`src/rtl/cpu_ctrl_pkg.sv`:
```
// Shared encodings for the instruction-sequencing controller: opcodes, FSM states,
// datapath select/ALU/shift codes and instruction field helpers.
package cpu_ctrl_pkg;

    localparam int INSTR_W = 16;

    localparam logic [2:0] OPC_MOV = 3'b110;
    localparam logic [2:0] OPC_ALU = 3'b101;

    localparam logic [1:0] OP_MOV_IMM = 2'b10;
    localparam logic [1:0] OP_MOV_REG = 2'b00;
    localparam logic [1:0] OP_ADD     = 2'b00;
    localparam logic [1:0] OP_CMP     = 2'b01;
    localparam logic [1:0] OP_AND     = 2'b10;
    localparam logic [1:0] OP_MVN     = 2'b11;

    typedef enum logic [2:0] {
        S_IDLE, S_DECODE, S_GET_A, S_GET_B, S_EXEC, S_WREG, S_WIMM, S_DONE
    } state_e;

    typedef enum logic [1:0] {ALU_ADD, ALU_SUB, ALU_AND, ALU_NOTB} alu_op_e;
    typedef enum logic [1:0] {SH_NONE, SH_LSL1, SH_LSR1, SH_ASR1} shift_e;
    typedef enum logic [1:0] {VSEL_C, VSEL_PC, VSEL_MDATA, VSEL_IMM8} vsel_e;

    function automatic logic [2:0] f_opcode(input logic [INSTR_W-1:0] ir);
        return ir[15:13];
    endfunction

    function automatic logic [1:0] f_op(input logic [INSTR_W-1:0] ir);
        return ir[12:11];
    endfunction

    function automatic logic [2:0] f_rn(input logic [INSTR_W-1:0] ir);
        return ir[10:8];
    endfunction

    function automatic logic [2:0] f_rd(input logic [INSTR_W-1:0] ir);
        return ir[7:5];
    endfunction

    function automatic logic [1:0] f_sh(input logic [INSTR_W-1:0] ir);
        return ir[4:3];
    endfunction

    function automatic logic [2:0] f_rm(input logic [INSTR_W-1:0] ir);
        return ir[2:0];
    endfunction

endpackage

```
`src/rtl/cpu_ctrl_if.sv`:
```
// Instruction handshake plus datapath control bundle between fetch, controller and datapath.
interface cpu_ctrl_if #(
    parameter int DATA_W = 16,
    parameter int RN_W   = 3
);
    logic              in_valid;
    logic [15:0]       instr;
    logic              in_ready;
    logic              done;
    logic              illegal;
    logic [RN_W-1:0]   readnum;
    logic [RN_W-1:0]   writenum;
    logic              write;
    logic [1:0]        vsel;
    logic              asel;
    logic              bsel;
    logic              loada;
    logic              loadb;
    logic              loadc;
    logic              loads;
    logic [1:0]        shift;
    logic [1:0]        ALUop;
    logic [DATA_W-1:0] sximm8;
    logic [DATA_W-1:0] sximm5;

    modport master (
        output in_valid, instr,
        input  in_ready, done, illegal, readnum, writenum, write, vsel, asel, bsel,
               loada, loadb, loadc, loads, shift, ALUop, sximm8, sximm5
    );

    modport slave (
        input  in_valid, instr,
        output in_ready, done, illegal, readnum, writenum, write, vsel, asel, bsel,
               loada, loadb, loadc, loads, shift, ALUop, sximm8, sximm5
    );
endinterface

```
`src/rtl/cpu_ctrl_instr_decoder.sv`:
```
// Combinational field extraction, legality check and immediate sign extension of the IR.
module instr_decoder
    import cpu_ctrl_pkg::*;
#(
    parameter int DATA_W = 16
) (
    input  logic [INSTR_W-1:0] ir,
    output logic [2:0]         opcode,
    output logic [1:0]         op,
    output logic [2:0]         rn,
    output logic [2:0]         rd,
    output logic [2:0]         rm,
    output logic [1:0]         sh,
    output logic [DATA_W-1:0]  sximm8,
    output logic [DATA_W-1:0]  sximm5,
    output logic               legal
);
    assign opcode = f_opcode(ir);
    assign op     = f_op(ir);
    assign rn     = f_rn(ir);
    assign rd     = f_rd(ir);
    assign rm     = f_rm(ir);
    assign sh     = f_sh(ir);

    // Every ALU-group op is legal; only MOV imm and MOV reg exist in the MOV group.
    assign legal = (opcode == OPC_ALU) ||
                   ((opcode == OPC_MOV) && ((op == OP_MOV_IMM) || (op == OP_MOV_REG)));

    genvar gi;
    generate
        for (gi = 0; gi < DATA_W; gi++) begin : g_sx
            if (gi < 8) begin : g_lo8
                assign sximm8[gi] = ir[gi];
            end else begin : g_hi8
                assign sximm8[gi] = ir[7];
            end
            if (gi < 5) begin : g_lo5
                assign sximm5[gi] = ir[gi];
            end else begin : g_hi5
                assign sximm5[gi] = ir[4];
            end
        end
    endgenerate
endmodule

```
`src/rtl/cpu_ctrl_fsm.sv`:
```
// Multi-cycle controller: accepts one instruction, sequences register reads, ALU and
// writeback for MOV/ADD/CMP/AND/MVN, then pulses done.
module cpu_ctrl_fsm
    import cpu_ctrl_pkg::*;
#(
    parameter int DATA_W = 16,
    parameter int RN_W   = 3
) (
    input  logic      clk,
    input  logic      rst_n,
    cpu_ctrl_if.slave bus
);
    state_e               state_reg, state_next;
    logic [INSTR_W-1:0]   ir_reg;

    logic [2:0]           opcode, rn, rd, rm;
    logic [1:0]           op, sh;
    logic                 legal;
    logic [DATA_W-1:0]    sximm8, sximm5;

    logic [RN_W-1:0]      readnum, writenum;
    logic [1:0]           vsel, shift, alu_op;
    logic                 write, asel, bsel, loada, loadb, loadc, loads, done, illegal;
    logic                 is_cmp, is_mov_imm, is_unary;

    instr_decoder #(.DATA_W(DATA_W)) u_dec (
        .ir     (ir_reg),
        .opcode (opcode),
        .op     (op),
        .rn     (rn),
        .rd     (rd),
        .rm     (rm),
        .sh     (sh),
        .sximm8 (sximm8),
        .sximm5 (sximm5),
        .legal  (legal)
    );

    always_ff @(posedge clk or negedge rst_n) begin
        if (!rst_n) begin
            state_reg <= S_IDLE;
            ir_reg    <= '0;
        end else begin
            state_reg <= state_next;
            if ((state_reg == S_IDLE) && bus.in_valid) begin
                ir_reg <= bus.instr;
            end
        end
    end

    assign is_cmp     = (opcode == OPC_ALU) && (op == OP_CMP);
    assign is_mov_imm = (opcode == OPC_MOV) && (op == OP_MOV_IMM);
    // MOV reg and MVN only need the B operand; A is forced to zero.
    assign is_unary   = ((opcode == OPC_MOV) && (op == OP_MOV_REG)) ||
                        ((opcode == OPC_ALU) && (op == OP_MVN));

    always_comb begin
        state_next = state_reg;
        readnum    = '0;
        writenum   = '0;
        write      = 1'b0;
        vsel       = VSEL_C;
        asel       = 1'b0;
        bsel       = 1'b0;
        loada      = 1'b0;
        loadb      = 1'b0;
        loadc      = 1'b0;
        loads      = 1'b0;
        shift      = SH_NONE;
        alu_op     = ALU_ADD;
        done       = 1'b0;
        illegal    = 1'b0;
        case (state_reg)
            S_IDLE: begin
                if (bus.in_valid) state_next = S_DECODE;
            end
            S_DECODE: begin
                if (!legal)          state_next = S_DONE;
                else if (is_mov_imm) state_next = S_WIMM;
                else if (is_unary)   state_next = S_GET_B;
                else                 state_next = S_GET_A;
            end
            S_GET_A: begin
                readnum    = RN_W'(rn);
                loada      = 1'b1;
                state_next = S_GET_B;
            end
            S_GET_B: begin
                readnum    = RN_W'(rm);
                loadb      = 1'b1;
                state_next = S_EXEC;
            end
            S_EXEC: begin
                shift = sh;
                asel  = is_unary;
                if (opcode == OPC_ALU) begin
                    case (op)
                        OP_CMP:  alu_op = ALU_SUB;
                        OP_AND:  alu_op = ALU_AND;
                        OP_MVN:  alu_op = ALU_NOTB;
                        default: alu_op = ALU_ADD;
                    endcase
                end
                loadc      = !is_cmp;
                loads      = is_cmp;
                state_next = is_cmp ? S_DONE : S_WREG;
            end
            S_WREG: begin
                writenum   = RN_W'(rd);
                vsel       = VSEL_C;
                write      = 1'b1;
                state_next = S_DONE;
            end
            S_WIMM: begin
                writenum   = RN_W'(rn);
                vsel       = VSEL_IMM8;
                write      = 1'b1;
                state_next = S_DONE;
            end
            S_DONE: begin
                done       = 1'b1;
                illegal    = !legal;
                state_next = S_IDLE;
            end
            default: state_next = S_IDLE;
        endcase
    end

    // Gate with rst_n so the source sees not-ready for the whole reset pulse.
    assign bus.in_ready = rst_n && (state_reg == S_IDLE);
    assign bus.done     = done;
    assign bus.illegal  = illegal;
    assign bus.readnum  = readnum;
    assign bus.writenum = writenum;
    assign bus.write    = write;
    assign bus.vsel     = vsel;
    assign bus.asel     = asel;
    assign bus.bsel     = bsel;
    assign bus.loada    = loada;
    assign bus.loadb    = loadb;
    assign bus.loadc    = loadc;
    assign bus.loads    = loads;
    assign bus.shift    = shift;
    assign bus.ALUop    = alu_op;
    assign bus.sximm8   = sximm8;
    assign bus.sximm5   = sximm5;
endmodule

```
`src/flat_wrapper.sv`:
```
// flat-port wrapper written by rule: the top's interface ports become plain ports
module cpu_ctrl_fsm_flat import cpu_ctrl_pkg::*;
#(
    parameter int DATA_W = 16,
    parameter int RN_W   = 3
)
  (clk, rst_n, bus_in_valid, bus_instr, bus_in_ready, bus_done, bus_illegal, bus_readnum, bus_writenum, bus_write, bus_vsel, bus_asel, bus_bsel, bus_loada, bus_loadb, bus_loadc, bus_loads, bus_shift, bus_ALUop, bus_sximm8, bus_sximm5);
  cpu_ctrl_if #(.DATA_W(DATA_W), .RN_W(RN_W)) bus_i ();
  input  logic clk;
  input  logic rst_n;
  input wire logic [$bits(bus_i.in_valid)-1:0] bus_in_valid;
  input wire logic [$bits(bus_i.instr)-1:0] bus_instr;
  output wire logic [$bits(bus_i.in_ready)-1:0] bus_in_ready;
  output wire logic [$bits(bus_i.done)-1:0] bus_done;
  output wire logic [$bits(bus_i.illegal)-1:0] bus_illegal;
  output wire logic [$bits(bus_i.readnum)-1:0] bus_readnum;
  output wire logic [$bits(bus_i.writenum)-1:0] bus_writenum;
  output wire logic [$bits(bus_i.write)-1:0] bus_write;
  output wire logic [$bits(bus_i.vsel)-1:0] bus_vsel;
  output wire logic [$bits(bus_i.asel)-1:0] bus_asel;
  output wire logic [$bits(bus_i.bsel)-1:0] bus_bsel;
  output wire logic [$bits(bus_i.loada)-1:0] bus_loada;
  output wire logic [$bits(bus_i.loadb)-1:0] bus_loadb;
  output wire logic [$bits(bus_i.loadc)-1:0] bus_loadc;
  output wire logic [$bits(bus_i.loads)-1:0] bus_loads;
  output wire logic [$bits(bus_i.shift)-1:0] bus_shift;
  output wire logic [$bits(bus_i.ALUop)-1:0] bus_ALUop;
  output wire logic [$bits(bus_i.sximm8)-1:0] bus_sximm8;
  output wire logic [$bits(bus_i.sximm5)-1:0] bus_sximm5;
  assign bus_i.in_valid = bus_in_valid;
  assign bus_i.instr = bus_instr;
  assign bus_in_ready = bus_i.in_ready;
  assign bus_done = bus_i.done;
  assign bus_illegal = bus_i.illegal;
  assign bus_readnum = bus_i.readnum;
  assign bus_writenum = bus_i.writenum;
  assign bus_write = bus_i.write;
  assign bus_vsel = bus_i.vsel;
  assign bus_asel = bus_i.asel;
  assign bus_bsel = bus_i.bsel;
  assign bus_loada = bus_i.loada;
  assign bus_loadb = bus_i.loadb;
  assign bus_loadc = bus_i.loadc;
  assign bus_loads = bus_i.loads;
  assign bus_shift = bus_i.shift;
  assign bus_ALUop = bus_i.ALUop;
  assign bus_sximm8 = bus_i.sximm8;
  assign bus_sximm5 = bus_i.sximm5;
  cpu_ctrl_fsm #(.DATA_W(DATA_W), .RN_W(RN_W)) u_core (.clk(clk), .rst_n(rst_n), .bus(bus_i));
endmodule
```
`config.mk`:
```
export PLATFORM = ihp-sg13g2
export DESIGN_NAME = cpu_ctrl_fsm_flat
export DESIGN_NICKNAME = d
export VERILOG_FILES = /design/src/rtl/cpu_ctrl_pkg.sv /design/src/rtl/cpu_ctrl_if.sv /design/src/rtl/cpu_ctrl_instr_decoder.sv /design/src/rtl/cpu_ctrl_fsm.sv /design/src/flat_wrapper.sv
export SDC_FILE = /design/constraint.sdc
export NUM_CORES = 1
export LEC_CHECK = 0
export BUFFER_PORTS_ARGS = -buffer_cell sg13g2_buf_4
export CORE_UTILIZATION = 46
export CTS_BUF_LIST = sg13g2_buf_16
export DETAILED_ROUTE_END_ITERATION = 16
export MAX_ROUTING_LAYER = Metal4
export PLACE_DENSITY = 0.82
export SYNTH_ARGS = -nofsm -noshare
export SYNTH_HDL_FRONTEND = slang
export SYNTH_SLANG_ARGS = --single-unit
```
`constraint.sdc`:
```
create_clock -name clk -period 1.2 [get_ports clk]
set_input_delay 0.06 -clock clk [delete_from_list [all_inputs] [get_ports clk]]
set_output_delay 0.06 -clock clk [all_outputs]
set_load 0.02 [all_outputs]
```
### Word-level counts from Yosys, hierarchy flattened

Index checks and enable logic that the tools add are counted.

| storage, ports and cells | value |
|---|---|
| register bits | 19 |
| latch bits | 0 |
| bits in writable memories | 0 |
| memory bits (read-only) | 0 |
| output and inout bits | 54 |
| logic and storage cells | 51 |
| memories | 0 |

| operators by class | value |
|---|---|
| $add $sub $neg | 0 |
| multiply operators | 0 |
| divide/modulo/power cells | 0 |
| $lt $le $gt $ge | 0 |
| equality and inequality tests | 13 |
| shift operators | 0 |
| multiplexer cells | 21 |
| bitwise operators | 0 |
| reductions and logical operators | 15 |

Operators by type and width:

| kind | number |
|---|---|
| one-hot mux 3 bit (7 select lines) | 1 |
| == test 3 bit, second input constant | 6 |
| one-hot mux 3 bit (2 select lines) | 2 |
| two-way mux 2 bit | 5 |
| two-way mux 1 bit | 9 |
| two-way mux 3 bit | 3 |
| logical AND 1 bit | 7 |
| == test 3 x 2 -> 1 bit, second input constant | 2 |
| one-hot mux 2 bit (3 select lines) | 1 |
| == test 2 bit, second input constant | 2 |
| == test 3 x 1 -> 1 bit, second input constant | 1 |
| logical NOT 3 bit | 1 |
| logical OR 1 bit | 3 |
| == test 2 x 1 -> 1 bit, second input constant | 1 |
| logical NOT 1 bit | 2 |
| logical NOT 2 bit | 1 |
| inequality test 2 bit, second input constant | 1 |
| OR reduction 2 bit | 1 |

### Logic depth before layout (Yosys ltp)

Gate-level depths: netlist (run 1).

| depth | value |
|---|---|
| depth in word-level cells | 7 |
| mapped depth | 4 |
| gate-level depth less buffers | 4 |

### By module

Synthesis (run 1) repeated with hierarchy kept, for this count alone.

| unflattened totals | value |
|---|---|
| cells, all modules | 156 |
| area, all modules | 2237.0 sq um |

By module, submodules not included:

| module | instances | cells an instance | area each (sq um) |
|---|---|---|---|
| cpu_ctrl_fsm | 1 | 104 | 1848.8 |
| instr_decoder | 1 | 52 | 388.3 |

### Worst setup path before layout (run 1)

Ideal clock, no wire load.

| path | value |
|---|---|
| path kind | flip-flop to output port |
| from | register u_core.state_reg[1] |
| to | output bus_vsel[1] |
| arrival | 786 ps |
| setup slack | 354 ps |
| stages on the path, launching flop included | 5 |
| path buffers | 2 |
| cell sequence | dfrbpq_1 buf_1 nor2b_1 and2_1 buf_1 |

| on the way | value |
|---|---|
| cells in the longest elaborated chain, start to end | 2 |

RTL lines:

| item | RTL line | RTL |
|---|---|---|
| start: declaration | cpu_ctrl_fsm.sv:13 | `state_e state_reg, state_next;` |
| start signal: assignment | cpu_ctrl_fsm.sv:44 | `state_reg <= state_next;` |
| == test 3 bit | cpu_ctrl_fsm.sv:73 | `case (state_reg)` |
| two-way mux 2 bit | cpu_ctrl_fsm.sv:73 |  |
| end: declaration | flat_wrapper.sv:19 | `output wire logic [$bits(bus_i.vsel)-1:0] bus_vsel;` |

No other way between the ends.

### Final worst setup path (run 1)

| path | value |
|---|---|
| from | register u_core.state_reg[1] |
| to | output bus_write |

| on the way | value |
|---|---|
| cells in the longest elaborated chain, start to end | 3 |

RTL lines:

| item | RTL line | RTL |
|---|---|---|
| == test 3 bit | cpu_ctrl_fsm.sv:73 |  |
| OR reduction 2 bit (no source line) * | -- |  |
| two-way mux 1 bit * | cpu_ctrl_fsm.sv:73 |  |
| end: declaration | flat_wrapper.sv:18 | `output wire logic [$bits(bus_i.write)-1:0] bus_write;` |

Every way passes the cells marked *; elsewhere a longest branch is shown, timed or not.

==> impl_summary.txt, run 1 <==
----------------------------------------------------
[Floorplanning]
  I/O pins ... 73
  Die width ... 102.2 um
  Tap Count ... 0
  Height of the die ... about 100 um
  FP Rows ... 17
  Core box area ... ~0.0043 sq mm
  Full die area ... roughly 0.010 sq mm
  Initial Util ... 0.4841

[Timing]
  Pins Over Slew Limit ... 0
  Final hold vios ... 0
  Time the final worst path needs with I/O delays and setup ... approximately 1.1 ns
  Period utilization ... 0.9237
  Accumulated negative setup slack ... 0 ns
  Worst slew slack as a fraction of its limit ... 0.9084
  Transition time at the pin with the least slew margin ... 0.2296 ns
  Peak Freq ... 902.2 MHz
  RSZ-0062 raised after global routing ... no
  Layout Skew ... around 0.0010 ns
  Worst-case setup margin in the final layout ... 0.09155 ns
  Final setup fails ... 0
  Max-fanout violation count ... 0

[GRT]
  Global Route Usage Sum ... 0.09770
  Initial antenna violation count ... 0
  First-pass GRT wire length ... 7.610 mm
  Largest net degree at the start of global routing ... 9
  Number of global-route vias before repair ... around 1000
  Global route overflow ... 0

[Power and ir drop]
  Flop pwr share ... 0.343
  Static leakage ... 105.7 nW
  Clock network fraction of design power ... 0.186
  Total internal power ... 2.971 mW
  Switching fraction of total power ... 0.3206
  Worst supply voltage drop on vdd ... roughly 9 mV
  Combinational power share ... 0.471
  Power spent charging and discharging nets ... between 1 and 1.5 mW
  Total power per unit cell area ... 1400 mW/mm^2

[Synthesis]
  Yosys Warn Count ... 1
  Sequential element share of the synthesized area ... 0.4485
  Syn Nets ... between 150 and 200
  Post-synthesis register bit count ... 19
  Post-synthesis cell area ... roughly 0.0021 sq mm
  Cells after Synth ... ~140
  Average footprint of a synthesized cell ... between 15 and 20 sq um
  Unique masters post-synth ... 20

[Worst setup path]
  Type of element capturing the critical path ... output port
  Peak per-stage delay on the critical path ... approximately 0.23 ns
  Critical Path, Cell by Cell ... buf_1, nor2b_1, nor2_1, nor2b_1, buf_4
  Critical setup path kind ... flop to output port
  CP Data Required Time ... ~1.1 ns
  Peak fanout along the critical path ... 7
  Number of buffer and inverter instances along the worst setup path ... 2
  Top delay family on crit path ... simple AND/OR/NAND/NOR gates
  Dominant cell type by count on the critical path ... sg13g2_nor2b_1
  Critical path's slowest cell ... sg13g2_dfrbpq_1
  WP data arrival ... roughly 1.1 ns
  Setup slack of the most critical reg-to-reg path ... about 0.23 ns
  Crit path launch type ... flop

[Routing]
  Total via count after detailed routing ... between 900 and 1000
  Detailed-route wire length per cell ... about 27 um
  Detailed-route DRC error count ... 0
  Overall routed net length ... a little under 5 mm
  First-pass DRT Iterations ... 4
  Number of design-rule violations left by the first detailed-router iteration ... 91
  Number of nets with antenna violations after detailed routing ... 0
  Via density ... about 5.2

[Cells and area]
  Nets ... slightly above 200
  Commonest cells after routing, fill and taps aside ... sg13g2_buf_4, sg13g2_dfrbpq_1, sg13g2_mux2_1, sg13g2_nor2_1, sg13g2_nor2b_1
  Most common library cell in the layout ignoring fill and taps ... sg13g2_buf_4
  Largest register FFs ... 16
  Fraction of layout instances using a drive strength above 1 ... 0.4324
  Area growth, synth to finish ... 50.52%
  Antenna cell count ... 0

[CTS]
  Bufs on Longest Clock Path ... 2
  Number of buffers added to fix hold violations after cts ... 0
  Clock tree from TritonCTS ... done
  H-tree levels ... 2
  Total CTS buffers ... 5
  Cell at the root of the clock tree ... sg13g2_buf_16
  Worst-Skew Late Latency ... around 0.13 ns
  TritonCTS Sinks ... 19
  Clock-pin slew of the registers on the worst-case setup and hold paths ... ~0.020 ns

[Placement]
  Pre-CTS worst setup slack ... 0.2011 ns
  Half-perimeter wire length after placement ... 4.153 mm
  Placer Congestion ... between 0.7 and 0.8
  IO Port Bufs ... slightly above 70

[Outcome]
  Status ... completed

[Run]
  Maximum capacitance violations ... 0

[Worst hold path]
  Kind of path behind the tightest hold check ... primary input to async pin

----------------------------------------------------
[power by group through the flow]
| stage | combinational [mW] | clock [mW] | sequential [mW] |
|---|---|---|---|
| 5_1_grt | 2.20 | 0.847 | 1.55 |
| 6_report | 2.06 | 0.811 | 1.50 |
| 3_5_place_dp | 2.06 | 0 | 1.51 |
| 3_3_place_gp | 2.02 | 0 | 1.50 |
| 4_1_cts | 2.07 | 0.819 | 1.50 |
| 2_1_floorplan | 1.25 | 0 | 1.44 |
[worst paths after layout]
path / to / depth (start not counted) / from
worst max-delay path: bus_write / 5 / u_core.state_reg[1]$_DFFE_PN0P_
worst min-delay path: u_core.ir_reg[11]$_DFFE_PN0P_ / 1 / rst_n
worst max register to register: u_core.ir_reg[13]$_DFFE_PN0P_ / 4 / u_core.state_reg[0]$_DFFE_PN0P_
worst min register to register: u_core.ir_reg[8]$_DFFE_PN0P_ / 1 / u_core.ir_reg[8]$_DFFE_PN0P_
max in group asynchronous: u_core.ir_reg[9]$_DFFE_PN0P_ / 2 / rst_n
min in group clk: u_core.ir_reg[15]$_DFFE_PN0P_ / 2 / bus_instr[15]
[cell usage after synthesis]
cell / n / area (sq um)
sg13g2_inv_1: 1 / 5.443
sg13g2_a22oi_1: 5 / 54.24
sg13g2_buf_1: 37 / 268.5
sg13g2_mux2_1: 16 / 290.3
sg13g2_nand2_2: 1 / 10.89
sg13g2_dfrbpq_1: 19 / 930.8
sg13g2_o21ai_1: 2 / 18.14
sg13g2_nand2_1: 4 / 29.03
sg13g2_nor2b_1: 14 / 127.0
sg13g2_nand2b_1: 4 / 36.29
sg13g2_buf_8: 1 / 23.59
sg13g2_or2_1: 1 / 9.072
sg13g2_and2_1: 9 / 81.65
sg13g2_tielo: 1 / 7.258
sg13g2_a21oi_1: 4 / 36.29
sg13g2_nor3_2: 1 / 16.33
sg13g2_and3_1: 1 / 12.70
sg13g2_nor2_1: 13 / 94.35
sg13g2_nor3_1: 1 / 9.072
sg13g2_a221oi_1: 1 / 14.52
[what timing repair did]
| action | CTS | global route |
|---|---|---|
| gates resized for setup | 0 | 2 |
| setup buffers | 0 | 0 |
| setup endpoints to repair | 0 | 4 |
[metal layers]
metal	track usage	vias up	routed length (um)
Metal4	0	0	20
Metal5	-	-	0
Metal2	0.1833	430	2637
Metal1	-	526	-
Metal3	0.1065	4	2255
[kinds of logic (layout without fill, tap and decap cells)]
kind of cell	after synthesis	after routing	synth area share
and+or+nand+nor	49	49	0.2054
AOI/OAI and AO/OA	12	12	0.05935
muxes	16	16	0.1399
other	1	1	0.003497
DFF	19	19	0.4485
buffers and inverters	39	88	0.1434
[through the flow]
stage               utilization  instance area [sq um]  hold WS (ns)  total power, mW  std cells
floorplan                     -                   2076        0.1570            2.684        136
global placement         0.6733                   2887        0.2542            3.518        179
finish                   0.7287                   3124        0.1197            4.373        185
global route             0.7287                   3124        0.1074            4.592        185
detailed placement       0.6733                   2887        0.2566            3.565        179
CTS                      0.7275                   3119        0.1125            4.393        185
[final cells by class]
cell class	instances	area, sq um
Tie cell	1	7.258
Multi-Input combinational cell	77	843.7
Timing Repair Buffer	81	1105
Clock buffer	5	226.8
Fill cell	198	1163
Sequential cell	19	930.8
Inverter	1	5.443
Clock inverter	1	5.443
Power figures use the tool's default switching activity.
==> run 2: changes to the inputs <==
--- a/config.mk
+++ b/config.mk
@@ -6,11 +6,15 @@
 export NUM_CORES = 1
 export LEC_CHECK = 0
 export BUFFER_PORTS_ARGS = -buffer_cell sg13g2_buf_4
-export CORE_UTILIZATION = 46
+export CAP_MARGIN = 20
+export CELL_PAD_IN_SITES_DETAIL_PLACEMENT = 1
+export CELL_PAD_IN_SITES_GLOBAL_PLACEMENT = 2
+export CORE_ASPECT_RATIO = 2
+export CORE_UTILIZATION = 26
 export CTS_BUF_LIST = sg13g2_buf_16
 export DETAILED_ROUTE_END_ITERATION = 16
 export MAX_ROUTING_LAYER = Metal4
-export PLACE_DENSITY = 0.82
+export PLACE_DENSITY_LB_ADDON = 0.1
 export SYNTH_ARGS = -nofsm -noshare
 export SYNTH_HDL_FRONTEND = slang
 export SYNTH_SLANG_ARGS = --single-unit
==> impl_summary.txt, run 2 (synthesis results as in run 1) <==
----------------------------------------------------
[Floorplanning]
  Initial Util ... 0.2646
  Core box area ... just under 0.008 sq mm
  Tap Count ... 0
  Full die area ... 0.01584 sq mm
  Height of the die ... between 150 and 200 um
  Die width ... 98.18 um
  FP Rows ... 33
  I/O pins ... 73

[Cells and area]
  Antenna cell count ... 0
  Nets ... roughly 200
  Fraction of layout instances using a drive strength above 1 ... 0.4402
  Most common library cell in the layout ignoring fill and taps ... sg13g2_buf_4
  Largest register FFs ... 16
  Commonest cells after routing, fill and taps aside ... sg13g2_buf_4, sg13g2_dfrbpq_1, sg13g2_mux2_1, sg13g2_nor2_1, sg13g2_nor2b_1
  Area growth, synth to finish ... 50.26%

[Worst setup path]
  Number of buffer and inverter instances along the worst setup path ... 2
  Top delay family on crit path ... simple AND/OR/NAND/NOR gates
  Critical setup path kind ... flop to output port
  Critical path launch point ... u_core.state_reg[2]$_DFFE_PN0P_
  Critical Path, Cell by Cell ... buf_2, nand2_1, or2_1, nor2_1, buf_4
  Beginning of the worst register-to-register path ... u_core.state_reg[0]$_DFFE_PN0P_
  Peak fanout along the critical path ... 8
  Critical path's slowest cell ... sg13g2_dfrbpq_1
  CP Data Required Time ... around 1.1 ns
  WP data arrival ... 1.00 ns
  Type of element capturing the critical path ... output port
  Crit path launch type ... flop
  Peak per-stage delay on the critical path ... ~0.24 ns

[Timing]
  Worst-case setup margin in the final layout ... about 0.14 ns
  Final hold vios ... 0
  Transition time at the pin with the least slew margin ... roughly 0.22 ns
  RSZ-0062 raised after global routing ... no
  Max-fanout violation count ... 0
  Final setup fails ... 0
  Period utilization ... 0.8803
  Layout Skew ... ~0.0015 ns
  Pins Over Slew Limit ... 0
  Peak Freq ... 946.7 MHz
  Accumulated negative setup slack ... 0 ns
  Time the final worst path needs with I/O delays and setup ... 1.056 ns
  Worst slew slack as a fraction of its limit ... 0.9116

[Power and ir drop]
  Total power per unit cell area ... ~1400 mW/mm^2
  Combinational power share ... 0.465
  Power spent charging and discharging nets ... approximately 1.4 mW
  Worst supply voltage drop on vdd ... ~7.1 mV
  Flop pwr share ... 0.346
  Clock network fraction of design power ... 0.188
  Static leakage ... about 310 nW
  Switching fraction of total power ... 0.3240
  Total internal power ... around 3.0 mW

[Routing]
  Total via count after detailed routing ... between 900 and 1000
  Number of design-rule violations left by the first detailed-router iteration ... 58
  First-pass DRT Iterations ... 4
  Number of nets with antenna violations after detailed routing ... 0
  Detailed-route wire length per cell ... 29.85 um
  Overall routed net length ... between 5 and 6 mm
  Detailed-route DRC error count ... 0
  Via density ... around 5.1

[Placement]
  Placer Congestion ... roughly 0.60
  Pre-CTS worst setup slack ... about 0.19 ns
  IO Port Bufs ... between 70 and 80
  Half-perimeter wire length after placement ... between 4 and 5 mm

[CTS]
  Worst-Skew Late Latency ... between 0.1 and 0.15 ns
  Bufs on Longest Clock Path ... 2
  Cell at the root of the clock tree ... sg13g2_buf_16
  Number of buffers added to fix hold violations after cts ... 0
  H-tree levels ... 2
  Clock-pin slew of the registers on the worst-case setup and hold paths ... 0.02 ns
  Clock tree from TritonCTS ... done
  TritonCTS Sinks ... 19
  Total CTS buffers ... 5

[Worst hold path]
  Kind of path behind the tightest hold check ... primary input to flop
  Hold Path Origin ... bus_instr[10]

[GRT]
  Initial antenna violation count ... 0
  First-pass GRT wire length ... 8.395 mm
  Largest net degree at the start of global routing ... 9
  Global route overflow ... 0
  Global Route Usage Sum ... 0.07171
  Number of global-route vias before repair ... approximately 1100

[Outcome]
  Status ... completed

[Run]
  Maximum capacitance violations ... 0

----------------------------------------------------
-- run 2: changes by cell type in the layout (fill, tap and decap cells not counted) --
cell | previous run | this run
sg13g2_buf_2 | 1 | 2
sg13g2_buf_1 | 9 | 7
-- run 2: stage by stage --
| step | instances | hold WS, ns | total power [mW] | utilization | cell area, sq um |
|---|---|---|---|---|---|
| CTS | 184 | 0.1090 | 4.448 | 0.3969 | 3114 |
| global placement | 178 | 0.2550 | 3.580 | 0.3673 | 2881 |
| finish | 184 | 0.1178 | 4.389 | 0.3976 | 3119 |
| global route | 184 | 0.1111 | 4.637 | 0.3976 | 3119 |
| detailed placement | 178 | 0.2558 | 3.608 | 0.3673 | 2881 |
| floorplan | 136 | 0.1570 | 2.684 | - | 2076 |
-- run 2: power by group through the flow --
stage               Combinational (mW)  Sequential (mW)  Clock (mW)
floorplan                         1.25             1.44           0
global placement                  2.07             1.51           0
detailed placement                2.08             1.53           0
CTS                               2.08             1.53       0.835
global route                      2.21             1.57       0.859
finish                            2.04             1.52       0.826
-- run 2: layer usage --
layer   wire (um)  vias up  global-route usage
Metal2       3317      416              0.1467
Metal3       2149        8             0.06919
Metal4         26        0                   0
Metal5          0        -                   -
Metal1          -      523                   -
-- run 2: path summary, 6_finish.rpt --
| path | to | slack [ns] | cells after the start |
|---|---|---|---|
| setup reg to reg | u_core.ir_reg[9]$_DFFE_PN0P_ | 0.21 | 4 |
| setup / recovery | bus_loads | 0.14 | 5 |
| min in group asynchronous | u_core.ir_reg[12]$_DFFE_PN0P_ | 0.14 | 1 |
| hold / removal | u_core.ir_reg[10]$_DFFE_PN0P_ | 0.12 | 2 |
| hold reg to reg | u_core.ir_reg[8]$_DFFE_PN0P_ | 0.31 | 1 |
| max in group asynchronous | u_core.ir_reg[10]$_DFFE_PN0P_ | 0.77 | 2 |
-- run 2: timing repair --
action | in CTS | in global routing
resized for setup | 0 | 2
endpoints found under the setup margin | 0 | 5
setup buffers | 0 | 0
-- run 2: final cells by class --
cell class,count,area [sq um]
Clock buffer,5,226.8
Sequential cell,19,930.8
Multi-Input combinational cell,77,843.7
Tie cell,1,7.258
Timing Repair Buffer,80,1100
Clock inverter,1,5.443
Inverter,1,5.443
Fill cell,560,4725
==> run 3: changes to the inputs <==
--- a/config.mk
+++ b/config.mk
@@ -10,11 +10,12 @@
 export CELL_PAD_IN_SITES_DETAIL_PLACEMENT = 1
 export CELL_PAD_IN_SITES_GLOBAL_PLACEMENT = 2
 export CORE_ASPECT_RATIO = 2
-export CORE_UTILIZATION = 26
+export CORE_UTILIZATION = 29
 export CTS_BUF_LIST = sg13g2_buf_16
 export DETAILED_ROUTE_END_ITERATION = 16
 export MAX_ROUTING_LAYER = Metal4
 export PLACE_DENSITY_LB_ADDON = 0.1
 export SYNTH_ARGS = -nofsm -noshare
 export SYNTH_HDL_FRONTEND = slang
+export SYNTH_HIERARCHICAL = 1
 export SYNTH_SLANG_ARGS = --single-unit
==> constraint.sdc (replaced) <==
create_clock -name clk -period 1.37 [get_ports clk]
set_input_delay 0.0685 -clock clk [delete_from_list [all_inputs] [get_ports clk]]
set_output_delay 0.0685 -clock clk [all_outputs]
set_load 0.02 [all_outputs]
==> impl_summary.txt, run 3 <==
----------------------------------------------------
[Placement]
  IO Port Bufs ... 71
  Half-perimeter wire length after placement ... ~4.7 mm
  Placer Congestion ... about 0.74
  Pre-CTS worst setup slack ... approximately 0.31 ns

[Worst setup path]
  Peak fanout along the critical path ... 7
  Type of element capturing the critical path ... output port
  WP data arrival ... between 1 and 1.5 ns
  Crit path launch type ... flop
  Critical setup path kind ... flop to output port
  CP Data Required Time ... 1.30 ns
  Setup slack of the most critical reg-to-reg path ... around 0.32 ns

[CTS]
  Cell at the root of the clock tree ... sg13g2_buf_16
  Worst-Skew Late Latency ... roughly 0.13 ns
  Bufs on Longest Clock Path ... 2
  Clock tree from TritonCTS ... done
  Post-cts resize count ... 0
  H-tree levels ... 2
  TritonCTS Sinks ... 19
  Number of buffers added to fix hold violations after cts ... 0
  Total CTS buffers ... 5
  Number of setup buffers added after CTS ... 0
  Clock-pin slew of the registers on the worst-case setup and hold paths ... approximately 0.02 ns

[Timing]
  Period utilization ... 0.8780
  Worst slew slack as a fraction of its limit ... 0.8946
  Layout Skew ... about 0.0018 ns
  Accumulated negative setup slack ... 0 ns
  Worst-case setup margin in the final layout ... between 0.15 and 0.2 ns
  Transition time at the pin with the least slew margin ... around 0.26 ns
  Final setup fails ... 0
  Pins Over Slew Limit ... 0
  Max-fanout violation count ... 0
  Peak Freq ... between 800 and 900 MHz
  Final hold vios ... 0
  Worst slack on hold paths ... 0.1270 ns
  RSZ-0062 raised after global routing ... no
  Time the final worst path needs with I/O delays and setup ... between 1 and 1.5 ns

[GRT]
  Initial antenna violation count ... 0
  Number of global-route vias before repair ... roughly 1100
  Largest net degree at the start of global routing ... 9
  Global route overflow ... 0
  Global Route Usage Sum ... 0.07205
  First-pass GRT wire length ... 8.330 mm

[Cells and area]
  Area growth, synth to finish ... 40.39%
  Fraction of layout instances using a drive strength above 1 ... 0.4127
  Most common library cell in the layout ignoring fill and taps ... sg13g2_buf_4
  Antenna cell count ... 0
  Fillcell total ... around 520
  Commonest cells after routing, fill and taps aside ... sg13g2_buf_4, sg13g2_dfrbpq_1, sg13g2_mux2_1, sg13g2_buf_1, sg13g2_nor2_1
  Nets ... 209
  Largest register FFs ... 16

[Power and ir drop]
  Total power per unit cell area ... 1191 mW/mm^2
  Worst supply voltage drop on vdd ... 7.492 mV
  Static leakage ... about 280 nW

[Routing]
  Number of design-rule violations left by the first detailed-router iteration ... 47
  Detailed-route wire length per cell ... a little under 30 um
  Detailed-route DRC error count ... 0
  Number of nets with antenna violations after detailed routing ... 0
  Total via count after detailed routing ... 995
  Via density ... roughly 5.3
  Overall routed net length ... 5.491 mm
  First-pass DRT Iterations ... 2

[Synthesis]
  Top cell types by occurrence after synthesis ... sg13g2_buf_1, sg13g2_dfrbpq_1, sg13g2_mux2_1
  Xor-xnor portion of the synthesized cell area ... 0
  Area contributors post-synth ... sg13g2_dfrbpq_1, sg13g2_buf_1, sg13g2_mux2_1
  Area fraction of the dominant cell type after synthesis ... 0.4161
  Average footprint of a synthesized cell ... approximately 14 sq um
  Largest area contributor in the synthesized netlist ... sg13g2_dfrbpq_1
  Yosys Warn Count ... 5
  Main combinational cell family by area after synthesis ... buffers and inverters
  Post-synthesis register bit count ... 19
  Mux contribution to synthesized area ... 0.1298
  Cells after Synth ... roughly 160
  Most used flip-flop cell after synthesis ... sg13g2_dfrbpq_1
  Unique masters post-synth ... 21
  Sequential element share of the synthesized area ... 0.4161
  Syn Nets ... approximately 180
  Post-synthesis cell area ... 0.002237 sq mm
  Leading cell type by number of instances after synthesis ... sg13g2_buf_1
  Simple-gate area share of the yosys netlist ... 0.1776
  Post-synthesis compound-gate area fraction ... 0.06321

[Floorplanning]
  FP Rows ... 32
  Tap Count ... 0
  Initial Util ... 0.3010
  Height of the die ... 159.2 um
  I/O pins ... 73
  Die width ... approximately 97 um
  Core box area ... between 0.007 and 0.008 sq mm
  Full die area ... 0.01546 sq mm

[Run]
  Maximum capacitance violations ... 0

[Worst hold path]
  Kind of path behind the tightest hold check ... primary input to flop

[Outcome]
  Status ... completed

----------------------------------------------------
run 3: cell types whose count changed after synthesis, sizes merged, moves of 3 or more:
cell / delta
nand3b: +3
nor2: -4
and2: -4
inv: +6
nand3: +4
nand2: +3
nor2b: -7
o21ai: +4
buf: +16
run 3: worst max-delay path, stage by stage, from the launching register on:
cell and delay, ns:
sg13g2_dfrbpq_1 0.24, sg13g2_buf_1 0.15, sg13g2_inv_1 0.10, sg13g2_nor2_1 0.20, sg13g2_a22oi_1 0.10, sg13g2_nor2b_1 0.09, sg13g2_buf_4 0.12
run 3: cell families after synthesis:
kind of cell,after synthesis
muxes,16
AOI/OAI and AO/OA,15
buffers and inverters,61
DFF,19
and+or+nand+nor,44
other,1
run 3: path summary, 6_finish.rpt:
check | startpoint | to | depth (start not counted)
max | u_core/state_reg[0]$_DFFE_PN0P_ | bus_writenum[2] | 6
min | bus_instr[14] | u_core/ir_reg[14]$_DFFE_PN0P_ | 2
max reg2reg | u_core/state_reg[0]$_DFFE_PN0P_ | u_core/ir_reg[2]$_DFFE_PN0P_ | 4
min reg2reg | u_core/ir_reg[10]$_DFFE_PN0P_ | u_core/ir_reg[10]$_DFFE_PN0P_ | 1
max in group asynchronous | rst_n | u_core/ir_reg[4]$_DFFE_PN0P_ | 2
min in group asynchronous | rst_n | u_core/state_reg[0]$_DFFE_PN0P_ | 1
run 3: power by group:
| group | internal [mW] | total [mW] | switching, mW |
|---|---|---|---|
| Clock | 0.532 | 0.716 | 0.183 |
| Sequential | 1.12 | 1.32 | 0.199 |
| Combinational | 0.874 | 1.71 | 0.835 |
| Total | 2.52 | 3.74 | 1.22 |
run 3: area by class of cell:
type	count	area, sq um	area share
Clock inverter	1	5.443	0.001733
Sequential cell	19	930.8	0.2964
Clock buffer	5	226.8	0.07221
Inverter	7	38.10	0.01213
Tie cell	1	7.258	0.002311
Timing Repair Buffer	81	1103	0.3512
Multi-Input combinational cell	75	829.2	0.2640
run 3: metal layers:
metal	vias to the layer above	track usage	part of all wire	routed length, um
Metal5	-	-	0	0
Metal4	0	0	0	0
Metal3	0	0.07209	0.42	2283
Metal2	455	0.1441	0.58	3207
Metal1	540	-	-	-
run 3: through the flow:
step | total power [mW] | cell area (sq um) | util | cells
after floorplan | 2.389 | 2237 | - | 156
after global placement | 3.022 | 2908 | 0.3914 | 183
after detailed placement | 3.060 | 2908 | 0.3914 | 183
after CTS | 3.789 | 3141 | 0.4226 | 189
after global routing | 3.940 | 3141 | 0.4226 | 189
final | 3.740 | 3141 | 0.4226 | 189
